**config.mk**
```make
export PLATFORM = ihp-sg13g2
export DESIGN_NAME = comp_seq_ctrl
export DESIGN_NICKNAME = d
export VERILOG_FILES = /design/src/rtl/comp_seq_ctrl.sv
export SDC_FILE = /design/constraint.sdc
export NUM_CORES = 1
export LEC_CHECK = 0
export BUFFER_PORTS_ARGS = -buffer_cell sg13g2_buf_2
export CAP_MARGIN = 20
export CORE_UTILIZATION = 50
export DETAILED_ROUTE_END_ITERATION = 6
export GPL_ROUTABILITY_DRIVEN = 0
export GPL_TIMING_DRIVEN = 1
export PLACE_DENSITY = 0.79
export SYNTH_ARGS = -nofsm -noshare
export SYNTH_HDL_FRONTEND = slang
export SYNTH_SLANG_ARGS = --single-unit
```
**constraint.sdc**
```tcl
create_clock -name clk -period 1.1 [get_ports clk]
set_input_delay 0.11 -clock clk [delete_from_list [all_inputs] [get_ports clk]]
set_output_delay 0.11 -clock clk [all_outputs]
set_load 0.05 [all_outputs]
```
**src/rtl/comp_seq_ctrl.sv**
```systemverilog
// Serial magnitude comparator: walks two N-bit operands 2 bits per cycle, MSB slice first,
// stops at the first differing slice and reports a registered one-hot x/y/z result with done.
module comp_seq_ctrl #(
  parameter int unsigned N = 8
) (
  input  logic         clk,
  input  logic         rst,
  input  logic         start,
  input  logic [N-1:0] a,
  input  logic [N-1:0] b,
  output logic         busy,
  output logic         done,
  output logic         x,
  output logic         y,
  output logic         z
);

  localparam int unsigned S    = N / 2;
  localparam int unsigned CntW = (S > 1) ? $clog2(S) : 1;

  typedef enum logic [1:0] {
    StIdle,
    StRun,
    StDone
  } state_e;

  state_e          state_q, state_d;
  logic [N-1:0]    sa_q, sa_d;
  logic [N-1:0]    sb_q, sb_d;
  logic [CntW-1:0] cnt_q, cnt_d;
  logic            x_q, x_d;
  logic            y_q, y_d;
  logic            z_q, z_d;

  logic [1:0] slice_a;
  logic [1:0] slice_b;
  logic       accept;

  assign slice_a = sa_q[N-1 -: 2];
  assign slice_b = sb_q[N-1 -: 2];
  assign accept  = start && ((state_q == StIdle) || (state_q == StDone));

  always_comb begin
    state_d = state_q;
    sa_d    = sa_q;
    sb_d    = sb_q;
    cnt_d   = cnt_q;
    x_d     = x_q;
    y_d     = y_q;
    z_d     = z_q;

    unique case (state_q)
      StIdle, StDone: begin
        if (accept) begin
          sa_d    = a;
          sb_d    = b;
          cnt_d   = CntW'(S - 1);
          x_d     = 1'b0;
          y_d     = 1'b0;
          z_d     = 1'b0;
          state_d = StRun;
        end else if (state_q == StDone) begin
          state_d = StIdle;
        end
      end
      StRun: begin
        if (slice_a > slice_b) begin
          x_d     = 1'b1;
          state_d = StDone;
        end else if (slice_a < slice_b) begin
          y_d     = 1'b1;
          state_d = StDone;
        end else if (cnt_q == '0) begin
          z_d     = 1'b1;
          state_d = StDone;
        end else begin
          // Equal so far: bring the next lower slice into the compare window.
          sa_d  = sa_q << 2;
          sb_d  = sb_q << 2;
          cnt_d = cnt_q - CntW'(1);
        end
      end
      default: state_d = StIdle;
    endcase
  end

  always_ff @(posedge clk) begin
    if (rst) begin
      state_q <= StIdle;
      sa_q    <= '0;
      sb_q    <= '0;
      cnt_q   <= '0;
      x_q     <= 1'b0;
      y_q     <= 1'b0;
      z_q     <= 1'b0;
    end else begin
      state_q <= state_d;
      sa_q    <= sa_d;
      sb_q    <= sb_d;
      cnt_q   <= cnt_d;
      x_q     <= x_d;
      y_q     <= y_d;
      z_q     <= z_d;
    end
  end

  assign busy = (state_q == StRun);
  assign done = (state_q == StDone);
  assign x    = x_q;
  assign y    = y_q;
  assign z    = z_q;

  // Result flags never overlap, and a completed compare always carries exactly one.
  a_result_onehot0 : assert property (@(posedge clk) $onehot0({x_q, y_q, z_q}));
  a_done_onehot    : assert property (@(posedge clk) (state_q == StDone) |-> $onehot({x_q, y_q, z_q}));
  a_busy_clear     : assert property (@(posedge clk) (state_q == StRun) |-> ({x_q, y_q, z_q} == 3'b000));

endmodule

```
==> results of run 1 <==
==> kinds of logic (layout without fill, tap and decap cells) <==
kind of cell           after synthesis  in the layout  share of synthesized area (%)
AND/OR/NAND/NOR                     59             59                           20.3
AO/OA/AOI/OAI                       34             34                           13.9
flip-flops                          23             23                           47.8
buffers and inverters               13             51                           7.23
multiplexers                        12             12                           9.23
XOR/XNOR                             2              2                           1.23
other                                1             23                          0.308
==> report_power, final <==
part	internal [mW]	switching [mW]
registers	1.24	0.0351
clock network	0.0940	0.177
logic	0.193	0.200
==> per-layer routing <==
metal,vias to the layer above,part of all wire (%)
Metal5,-,0
Metal4,0,2.4
Metal3,13,40
Metal2,429,57
Metal1,590,-
==> synthesized netlist by cell type (all sizes together) <==
master  number  area, sq um
nor3         1         9.07
a21oi       24          229
dfrbpq      23         1130
buf          9          136
xnor2        2         29.0
nor2b       15          140
and2         1         9.07
nand2       33          240
a21o         1         12.7
a221oi       1         14.5
or2          2         18.1
o21ai        8         72.6
tiehi        1         7.26
nor2         3         21.8
nand2b       4         41.7
mux2        12          218
inv          4         34.5
==> sequential cells by signal, indices dropped and copies added (netlist names) <==
register  cells
cnt_q         2
x             1
z             1
sb_q          8
sa_q          8
state_q       2
y             1
==> timing repair <==
action,CTS,global route
endpoints found under the setup margin,0,14
gates resized for setup,0,5
setup buffers,0,1
==> critical path: cells and delay by family (launching register included) <==
kind | cells | cell delay (ns)
buffers and inverters | 2 | 0.15
AND/OR/NAND/NOR | 2 | 0.36
multiplexers | 1 | 0.14
flip-flops | 1 | 0.19
AO/OA/AOI/OAI | 1 | 0.06
==> layout by cell type (no fill, tap or decap), drive strengths merged <==
cell	Yosys	routed
and2	1	1
mux2	12	12
xnor2	2	2
nor2	3	3
buf	9	46
o21ai	8	8
a21oi	24	24
inv	4	5
or2	2	2
dfrbpq	23	23
nand2b	4	4
a221oi	1	1
nand2	33	33
nor2b	15	15
nor3	1	1
tiehi	1	23
a21o	1	1
==> cell type report <==
type                    count  area [sq um]
flip-flops and latches     23          1130
inverters                   4          34.5
clock inverters             1          5.44
fillers                   251          1580
multi-input cells         107          1060
tie cells                  23           167
clock buffers               5          45.4
repair buffers             41           359
==> how the worst max path moves through the flow <==
stage	start	endpoint	cells after the start
final	state_q[1]$_SDFFE_PP0P_	sb_q[7]$_SDFFE_PP0P_	6
after global routing	state_q[1]$_SDFFE_PP0P_	cnt_q[1]$_SDFFE_PP0P_	5
after CTS	state_q[1]$_SDFFE_PP0P_	sb_q[6]$_SDFFE_PP0P_	5
after detailed placement	state_q[1]$_SDFFE_PP0P_	sb_q[6]$_SDFFE_PP0P_	5
after global placement	state_q[1]$_SDFFE_PP0P_	sa_q[6]$_SDFFE_PP0P_	5
after floorplan	state_q[1]$_SDFFE_PP0P_	sb_q[2]$_SDFFE_PP0P_	7
==> metrics by stage <==
stage	hold WS, ns	util [%]	instance area [sq um]
after detailed placement	0.289	62.3	2730
after floorplan	0.216	-	2520
after global routing	0.0380	63.9	2800
after global placement	0.282	62.3	2730
final	0.0731	63.9	2800
after CTS	0.0650	63.5	2780
==> flow_summary.yaml, run 1 <==
run_status:
  status: "completed"
clock_network:
  cts_buffers: 5
  holdBufCountCts: 0
  cts_tree: "built"
  cts_max_path_buffers: 2
  cts_sinks: 23
  clk_pin_slew_ns: 0.08
  clkLatencyLatePin_ns: 0.20
  htree_levels: 2
  root_buffer: "buf_2"
timing:
  period_needed_ns: 1.02
  rsz0062_at_grt: "no"
  setup_ws_ns: 0.0763
  finalCritPeriodShare_pct: 93.1
  maxSlewViolCount: 0
  setup_tns_ns: 0
  skew_ns: 0.0107
  relSlewSlack_pct: 93.7
  setup_viol: 0
  fanout_violations: 0
  fmax_ghz: 0.977
  worstMarginPinSlew_ns: 0.157
  finalHoldViolations: 0
logic_synthesis:
  ys_types: 23
  yosys_warnings: 1
  ys_seq_elements: 23
  syn_area_sq_um: 2360
  avgSynthCellArea_sq_um: 16.4
  seq_area_frac_synth_pct: 47.8
  syn_inst: 144
setup_path:
  critPathCaptureType: "flop"
  worstPathArrival_ns: 1.10
  ff2ff_path_depth: 6
  crit_required_ns: 1.18
  r2r-start: "state_q[1]$_SDFFE_PP0P_"
  start_kind: "flop"
  worstReg2RegEnd: "sb_q[7]$_SDFFE_PP0P_"
  crit_path_cell_trace: "nand2b_2, inv_8, a21oi_2, or2_2, buf_1, mux2_1"
  path_max_fanout: 8
  r2r_slack_ns: 0.08
  cpPeakStageDelay_ns: 0.19
  worst_path_max_delay_cell: "dfrbpq_1"
  crit_type: "reg -> reg"
final_layout:
  final_cells: 204
  diodes: 0
  fin_nets: 224
  drive_gt1_share_pct: 19.1
  syn_to_final_growth_pct: 18.6
global_route:
  grt_busiest_layer: "Metal2"
  globalRoutemetal2Util_pct: 15.7
  use_metal4_pct: 0
  grt_max_degree: 9
  antenna_found_initial: 0
  overflow: 0
  grt_first_pass_wirelength_microns: 6680
  metal3_usage_pct: 8.49
  track_usage_pct: 5.81
  grt_pass1_vias: 1081
route:
  dr_wl_metal4_microns: 100
  vias: 1032
  viasPerCell: 5.06
  ant_nets: 0
  dr_wl_metal3_microns: 1650
  wl_per_cell_microns: 20.1
  wl_metal2_microns: 2340
  dr.first_iter.drc_count: 44
  first_pass_iters: 4
  routed_wl_microns: 4090
  drc: 0
power_and_ir_drop:
  leakage_nw: 108
  p_total_mw: 1.94
  vdd_drop_max_v: 0.00757
  powerDensity_nw_per_um2: 693
floorplan:
  core-area_sq_um: 4380
  nWellTaps: 0
  ios: 24
  die_area_sq_um: 10800
  dieWidth_microns: 104
  start_util_pct: 53.9
  rows: 17
  die_h_microns: 104
worst_hold_path:
  min-delay-start: "a[1]"
  min_path_cells: 3
  hp-class: "in -> reg"
  hold_end: "sa_q[1]$_SDFFE_PP0P_"
placed_design:
  pre_cts_ws_ns: 0.0296
  io_buffer_count: 23
  place_inst: 197
  hpwl_microns: 3360
job:
  cap_violations: 0
Power figures use the tool's default switching activity.
==> run 2, diff against run 1 <==
--- a/config.mk
+++ b/config.mk
@@ -8,6 +8,7 @@
 export BUFFER_PORTS_ARGS = -buffer_cell sg13g2_buf_2
 export CAP_MARGIN = 20
 export CORE_UTILIZATION = 50
+export CTS_BUF_LIST = sg13g2_buf_16
 export DETAILED_ROUTE_END_ITERATION = 6
 export GPL_ROUTABILITY_DRIVEN = 0
 export GPL_TIMING_DRIVEN = 1
==> constraint.sdc (replaced) <==
create_clock -name clk -period 1.2 [get_ports clk]
set_input_delay 0.12 -clock clk [delete_from_list [all_inputs] [get_ports clk]]
set_output_delay 0.12 -clock clk [all_outputs]
set_load 0.05 [all_outputs]
==> run 2 against run 1 <==
  * Worst setup slack lost 0.0012 ns
  * Maximum frequency shrank 9.0%
  * Total power grew 23%
  * Clock skew shrank 0.0095 ns
  * Sequential cell count is the same
  * Final area grew 6.7%
  * Cell count shrank 0.49%
  * Critical path depth is the same
  * Count of clock-buffer cells in the layout is the same
  * Largest power group unchanged
  * Highest routed layer is now Metal5
==> flow_summary.yaml, run 2 (synthesis results as in run 1) <==
setup_path:
  cpPeakStageDelay_ns: 0.18
  worstReg2RegEnd: "sb_q[6]$_SDFFE_PP0P_"
  worst-path-stages: 6
  critPathTopFamily: "simple AND/OR/NAND/NOR gates"
  worstPathArrival_ns: 1.14
  crit_path_cell_trace: "nand2b_2, buf_4, a21oi_2, or2_2, buf_1, mux2_1"
  ff2ff_path_depth: 6
  worst_path_max_delay_cell: "nand2b_2"
  critPathCaptureType: "flop"
  start_kind: "flop"
  path_max_fanout: 7
  crit_type: "reg -> reg"
  crit_buf_inv: 2
  crit_required_ns: 1.22
  r2r-start: "state_q[1]$_SDFFE_PP0P_"
  r2r_slack_ns: 0.08
final_layout:
  fillers: 232
  mostFrequentLayoutCells: "nand2_1 (33), dfrbpq_1 (23), tiehi (23), buf_2 (23), a21oi_1 (22)"
  fin_area_sq_um: 2990
  syn_to_final_growth_pct: 26.6
  drive_gt1_share_pct: 18.7
  fin_nets: 223
  diodes: 0
  final_common_cell: "nand2_1"
  largestRegisters: "sa_q (8), sb_q (8)"
power_and_ir_drop:
  powerDensity_nw_per_um2: 795
  p_int_mw: 1.93
  vdd_drop_max_v: 0.00644
  p_total_mw: 2.38
  leakage_nw: 103
  p_seq_share_pct: 49.8
  comb_power_share_pct: 15.2
  p_clk_share_pct: 35.1
  switching_power_uw: 441
  p_sw_share_pct: 18.6
clock_network:
  cts_tree: "built"
  cts_sinks: 23
  cts_max_path_buffers: 2
  root_buffer: "buf_16"
  clk_pin_slew_ns: 0.02
  clkLatencyLatePin_ns: 0.13
  holdBufCountCts: 0
  cts_buffers: 5
  htree_levels: 2
timing:
  fanout_violations: 0
  finalCritPeriodShare_pct: 93.7
  worstMarginPinSlew_ns: 0.153
  period_needed_ns: 1.12
  rsz0062_at_grt: "no"
  fmax_ghz: 0.889
  maxSlewViolCount: 0
  setup_tns_ns: 0
  relSlewSlack_pct: 93.9
  setup_viol: 0
  skew_ns: 0.00125
  finalHoldViolations: 0
global_route:
  grt_first_pass_wirelength_microns: 6720
  grt_pass1_vias: 1075
  use_metal4_pct: 0.137
  antenna_found_initial: 0
  track_usage_pct: 5.84
  grt_max_degree: 9
  grt_busiest_layer: "Metal2"
  metal3_usage_pct: 8.08
  overflow: 0
  globalRoutemetal2Util_pct: 16.3
floorplan:
  ios: 24
  core-area_sq_um: 4380
  rows: 17
  start_util_pct: 53.9
  die_h_microns: 104
  nWellTaps: 0
  dieWidth_microns: 104
  die_area_sq_um: 10800
route:
  routed_wl_microns: 4110
  dr_wl_metal4_microns: 136
  dr.first_iter.drc_count: 69
  vias: 1076
  drc: 0
  first_pass_iters: 4
  wl_per_cell_microns: 20.2
  ant_nets: 0
  dr_wl_metal3_microns: 1620
  wl_metal2_microns: 2350
  viasPerCell: 5.30
worst_hold_path:
  hp-class: "in -> reg"
  hold_end: "sa_q[0]$_SDFFE_PP0P_"
  min_path_cells: 3
  min-delay-start: "a[0]"
job:
  cap_violations: 0
run_status:
  status: "completed"
placed_design:
  hpwl_microns: 3240
  post_dp_cell_area_sq_um: 2720
  io_buffer_count: 23
## run 2: worst max path at each step
stage / start / endpoint / slack [ns]
2_1_floorplan: state_q[1]$_SDFFE_PP0P_ / sb_q[2]$_SDFFE_PP0P_ / 0.15
3_3_place_gp: state_q[1]$_SDFFE_PP0P_ / sb_q[5]$_SDFFE_PP0P_ / 0.08
3_5_place_dp: state_q[0]$_SDFFE_PP0P_ / x$_SDFFE_PP0P_ / 0.04
4_1_cts: state_q[0]$_SDFFE_PP0P_ / busy / 0.05
5_1_grt: state_q[0]$_SDFFE_PP0P_ / x$_SDFFE_PP0P_ / 0.01
6_report: state_q[1]$_SDFFE_PP0P_ / sb_q[6]$_SDFFE_PP0P_ / 0.08
## run 2: timing repair
item,in CTS,in global routing
setup buffers,0,3
setup endpoints to repair,1,6
gates resized for setup,1,2
hold endpoints to repair,0,0
## run 2: routing by layer
metal / part of all wire, % / vias to the layer above
Metal5: 0.24 / -
Metal4: 3.3 / 2
Metal3: 39 / 30
Metal2: 57 / 457
Metal1: - / 587
## run 2: layout make-up
class                      instances  area, sq um  area share (%)
sequential                        23         1130            37.7
multi-input combinational        107         1060            35.4
timing repair buffer              40          370            12.4
clock buffer                       5          227            7.59
tie                               23          167            5.59
inverter                           4         34.5            1.15
clock inverter                     1         5.44           0.182
## run 2: power groups by stage
stage                     registers [mW]  clock network [mW]  logic, mW
after detailed placement            1.19                   0      0.343
after CTS                           1.18               0.846      0.348
after floorplan                     1.19                   0      0.289
after global placement              1.19                   0      0.336
final                               1.18               0.833      0.361
after global routing                1.19               0.880      0.397
## run 2: metrics by stage
stage	setup WS (ns)	utilization [%]	hold WS [ns]	cells
floorplan	0.155	-	0.226	166
global placement	0.0824	62.0	0.288	194
detailed placement	0.0420	62.0	0.294	194
CTS	0.0522	67.4	0.151	200
global route	0.0119	68.2	0.162	203
finish	0.0751	68.2	0.157	203
## run 2: worst min-delay path, stage by stage
cell     delay [ns]
buf_2          0.06
nand2_1        0.03
a21oi_1        0.04
==> run 3, diff against run 2 <==
--- a/config.mk
+++ b/config.mk
@@ -7,12 +7,14 @@
 export LEC_CHECK = 0
 export BUFFER_PORTS_ARGS = -buffer_cell sg13g2_buf_2
 export CAP_MARGIN = 20
-export CORE_UTILIZATION = 50
+export CORE_UTILIZATION = 57
 export CTS_BUF_LIST = sg13g2_buf_16
 export DETAILED_ROUTE_END_ITERATION = 6
 export GPL_ROUTABILITY_DRIVEN = 0
 export GPL_TIMING_DRIVEN = 1
-export PLACE_DENSITY = 0.79
+export HOLD_SLACK_MARGIN = 0.08
+export MAX_ROUTING_LAYER = Metal4
+export PLACE_DENSITY = 0.88
 export SYNTH_ARGS = -nofsm -noshare
 export SYNTH_HDL_FRONTEND = slang
 export SYNTH_SLANG_ARGS = --single-unit
==> run 3 against run 2 <==
  * Sequential power about the same
  * Critical endpoint unchanged
  * Sequential share of layout area rose by 0.84 points
  * Highest routed layer is now Metal4
  * Combinational power fell by 6.9%
  * Worst hold slack lost 0.0024 ns
  * Largest cell class unchanged
==> flow_summary.yaml, run 3 (synthesis results as in run 1) <==
clock_network:
  cts_tree: "built"
  cts_max_path_buffers: 2
  htree_levels: 2
  clk_pin_slew_ns: 0.02
  root_buffer: "buf_16"
  cts_setup_buffers: 0
  clkLatencyLatePin_ns: 0.13
  cts_sinks: 23
  cts_buffers: 5
route:
  routed_wl_microns: 4170
  viasPerCell: 5.42
  dr.first_iter.drc_count: 52
  vias: 1078
  ant_nets: 0
  drc: 0
  wl_per_cell_microns: 21.0
  first_pass_iters: 4
final_layout:
  diodes: 0
  fin_area_sq_um: 2920
  fin_nets: 219
  final_common_cell: "nand2_1"
  largestRegisters: "sa_q (8), sb_q (8)"
  syn_to_final_growth_pct: 23.8
  mostFrequentLayoutCells: "nand2_1 (33), buf_2 (25), dfrbpq_1 (23), tiehi (23), a21oi_1 (22)"
  drive_gt1_share_pct: 17.6
setup_path:
  critPathCaptureType: "flop"
  start_kind: "flop"
  worstPathArrival_ns: 1.08
  path_max_fanout: 7
  critPathLaunch: "cnt_q[0]$_SDFFE_PP0P_"
  r2r_slack_ns: 0.13
  crit_type: "reg -> reg"
  ff2ff_path_depth: 5
  worstReg2RegEnd: "sb_q[6]$_SDFFE_PP0P_"
  endpoint: "sb_q[6]$_SDFFE_PP0P_"
  crit_required_ns: 1.21
  r2r-start: "cnt_q[0]$_SDFFE_PP0P_"
timing:
  rsz0062_at_grt: "no"
  worstMarginPinSlew_ns: 0.168
  maxSlewViolCount: 0
  finalCritPeriodShare_pct: 88.8
  setup_viol: 0
  skew_ns: 0.000687
  finalHoldViolations: 0
  relSlewSlack_pct: 93.3
  fmax_ghz: 0.939
  setup_tns_ns: 0
  period_needed_ns: 1.07
  fanout_violations: 0
power_and_ir_drop:
  vdd_drop_max_v: 0.00465
  p_seq_share_pct: 50.5
  p_int_mw: 1.91
  p_sw_share_pct: 18.6
  powerDensity_nw_per_um2: 805
  switching_power_uw: 438
  p_total_mw: 2.35
  p_clk_share_pct: 35.2
  comb_power_share_pct: 14.3
  leakage_nw: 77.6
global_route:
  overflow: 0
  track_usage_pct: 9.39
  grt_pass1_vias: 1110
  antenna_found_initial: 0
  grt_max_degree: 9
  grt_first_pass_wirelength_microns: 7070
worst_hold_path:
  hp-class: "in -> reg"
floorplan:
  core-area_sq_um: 3860
  nWellTaps: 0
  ios: 24
  start_util_pct: 61.1
  die_area_sq_um: 9870
  die_h_microns: 99.3
  rows: 16
  dieWidth_microns: 99.3
placed_design:
  hpwl_microns: 3330
  io_buffer_count: 23
  post_dp_cell_area_sq_um: 2690
run_status:
  status: "completed"
job:
  cap_violations: 0
## run 3: stage by stage
stage	hold slack (ns)	setup WS, ns	utilization (%)	std cells
2_1_floorplan	0.226	0.155	-	166
3_3_place_gp	0.287	0.133	69.5	193
3_5_place_dp	0.291	0.0974	69.5	193
4_1_cts	0.150	0.0778	75.6	199
5_1_grt	0.150	0.0481	75.7	199
6_report	0.155	0.135	75.7	199
## run 3: power by group through the flow
stage	Clock [mW]	Combinational (mW)	Sequential (mW)
floorplan	0	0.289	1.19
global route	0.873	0.372	1.19
finish	0.829	0.336	1.19
detailed placement	0	0.326	1.19
CTS	0.841	0.330	1.19
global placement	0	0.317	1.19
## run 3: how the worst min path moves through the flow
stage,start,to,slack [ns],depth (start not counted)
global route,rst,state_q[0]$_SDFFE_PP0P_,0.15,2
global placement,z$_SDFFE_PP0P_,z$_SDFFE_PP0P_,0.29,2
floorplan,a[0],sa_q[0]$_SDFFE_PP0P_,0.23,2
CTS,rst,state_q[0]$_SDFFE_PP0P_,0.15,2
detailed placement,z$_SDFFE_PP0P_,z$_SDFFE_PP0P_,0.29,2
finish,rst,state_q[0]$_SDFFE_PP0P_,0.15,2
## run 3: layer usage
layer / GRT usage (%) / vias up / wire length (microns)
Metal2: 18.8 / 479 / 2420
Metal1: - / 585 / -
Metal3: 9.39 / 14 / 1700
Metal5: - / - / 0
Metal4: 0 / 0 / 58
## run 3: critical path, stage by stage (launching register included)
cell,delay [ns]
dfrbpq_1,0.20
or2_1,0.14
a21oi_2,0.14
or2_1,0.14
buf_2,0.15
mux2_1,0.18
## run 3: final cells by class
type	instances	area, sq um
Timing Repair Buffer	36	307
Clock inverter	1	5.44
Sequential cell	23	1130
Multi-Input combinational cell	107	1050
Fill cell	178	940
Inverter	4	34.5
Clock buffer	5	227
Tie cell	23	167
## run 3: repair_timing
action | 4_1_cts | 5_1_grt
hold endpoints to repair | 0 | 0
hold buffers | 0 | 0
resized for setup | 0 | 2
endpoints found under the setup margin | 0 | 7
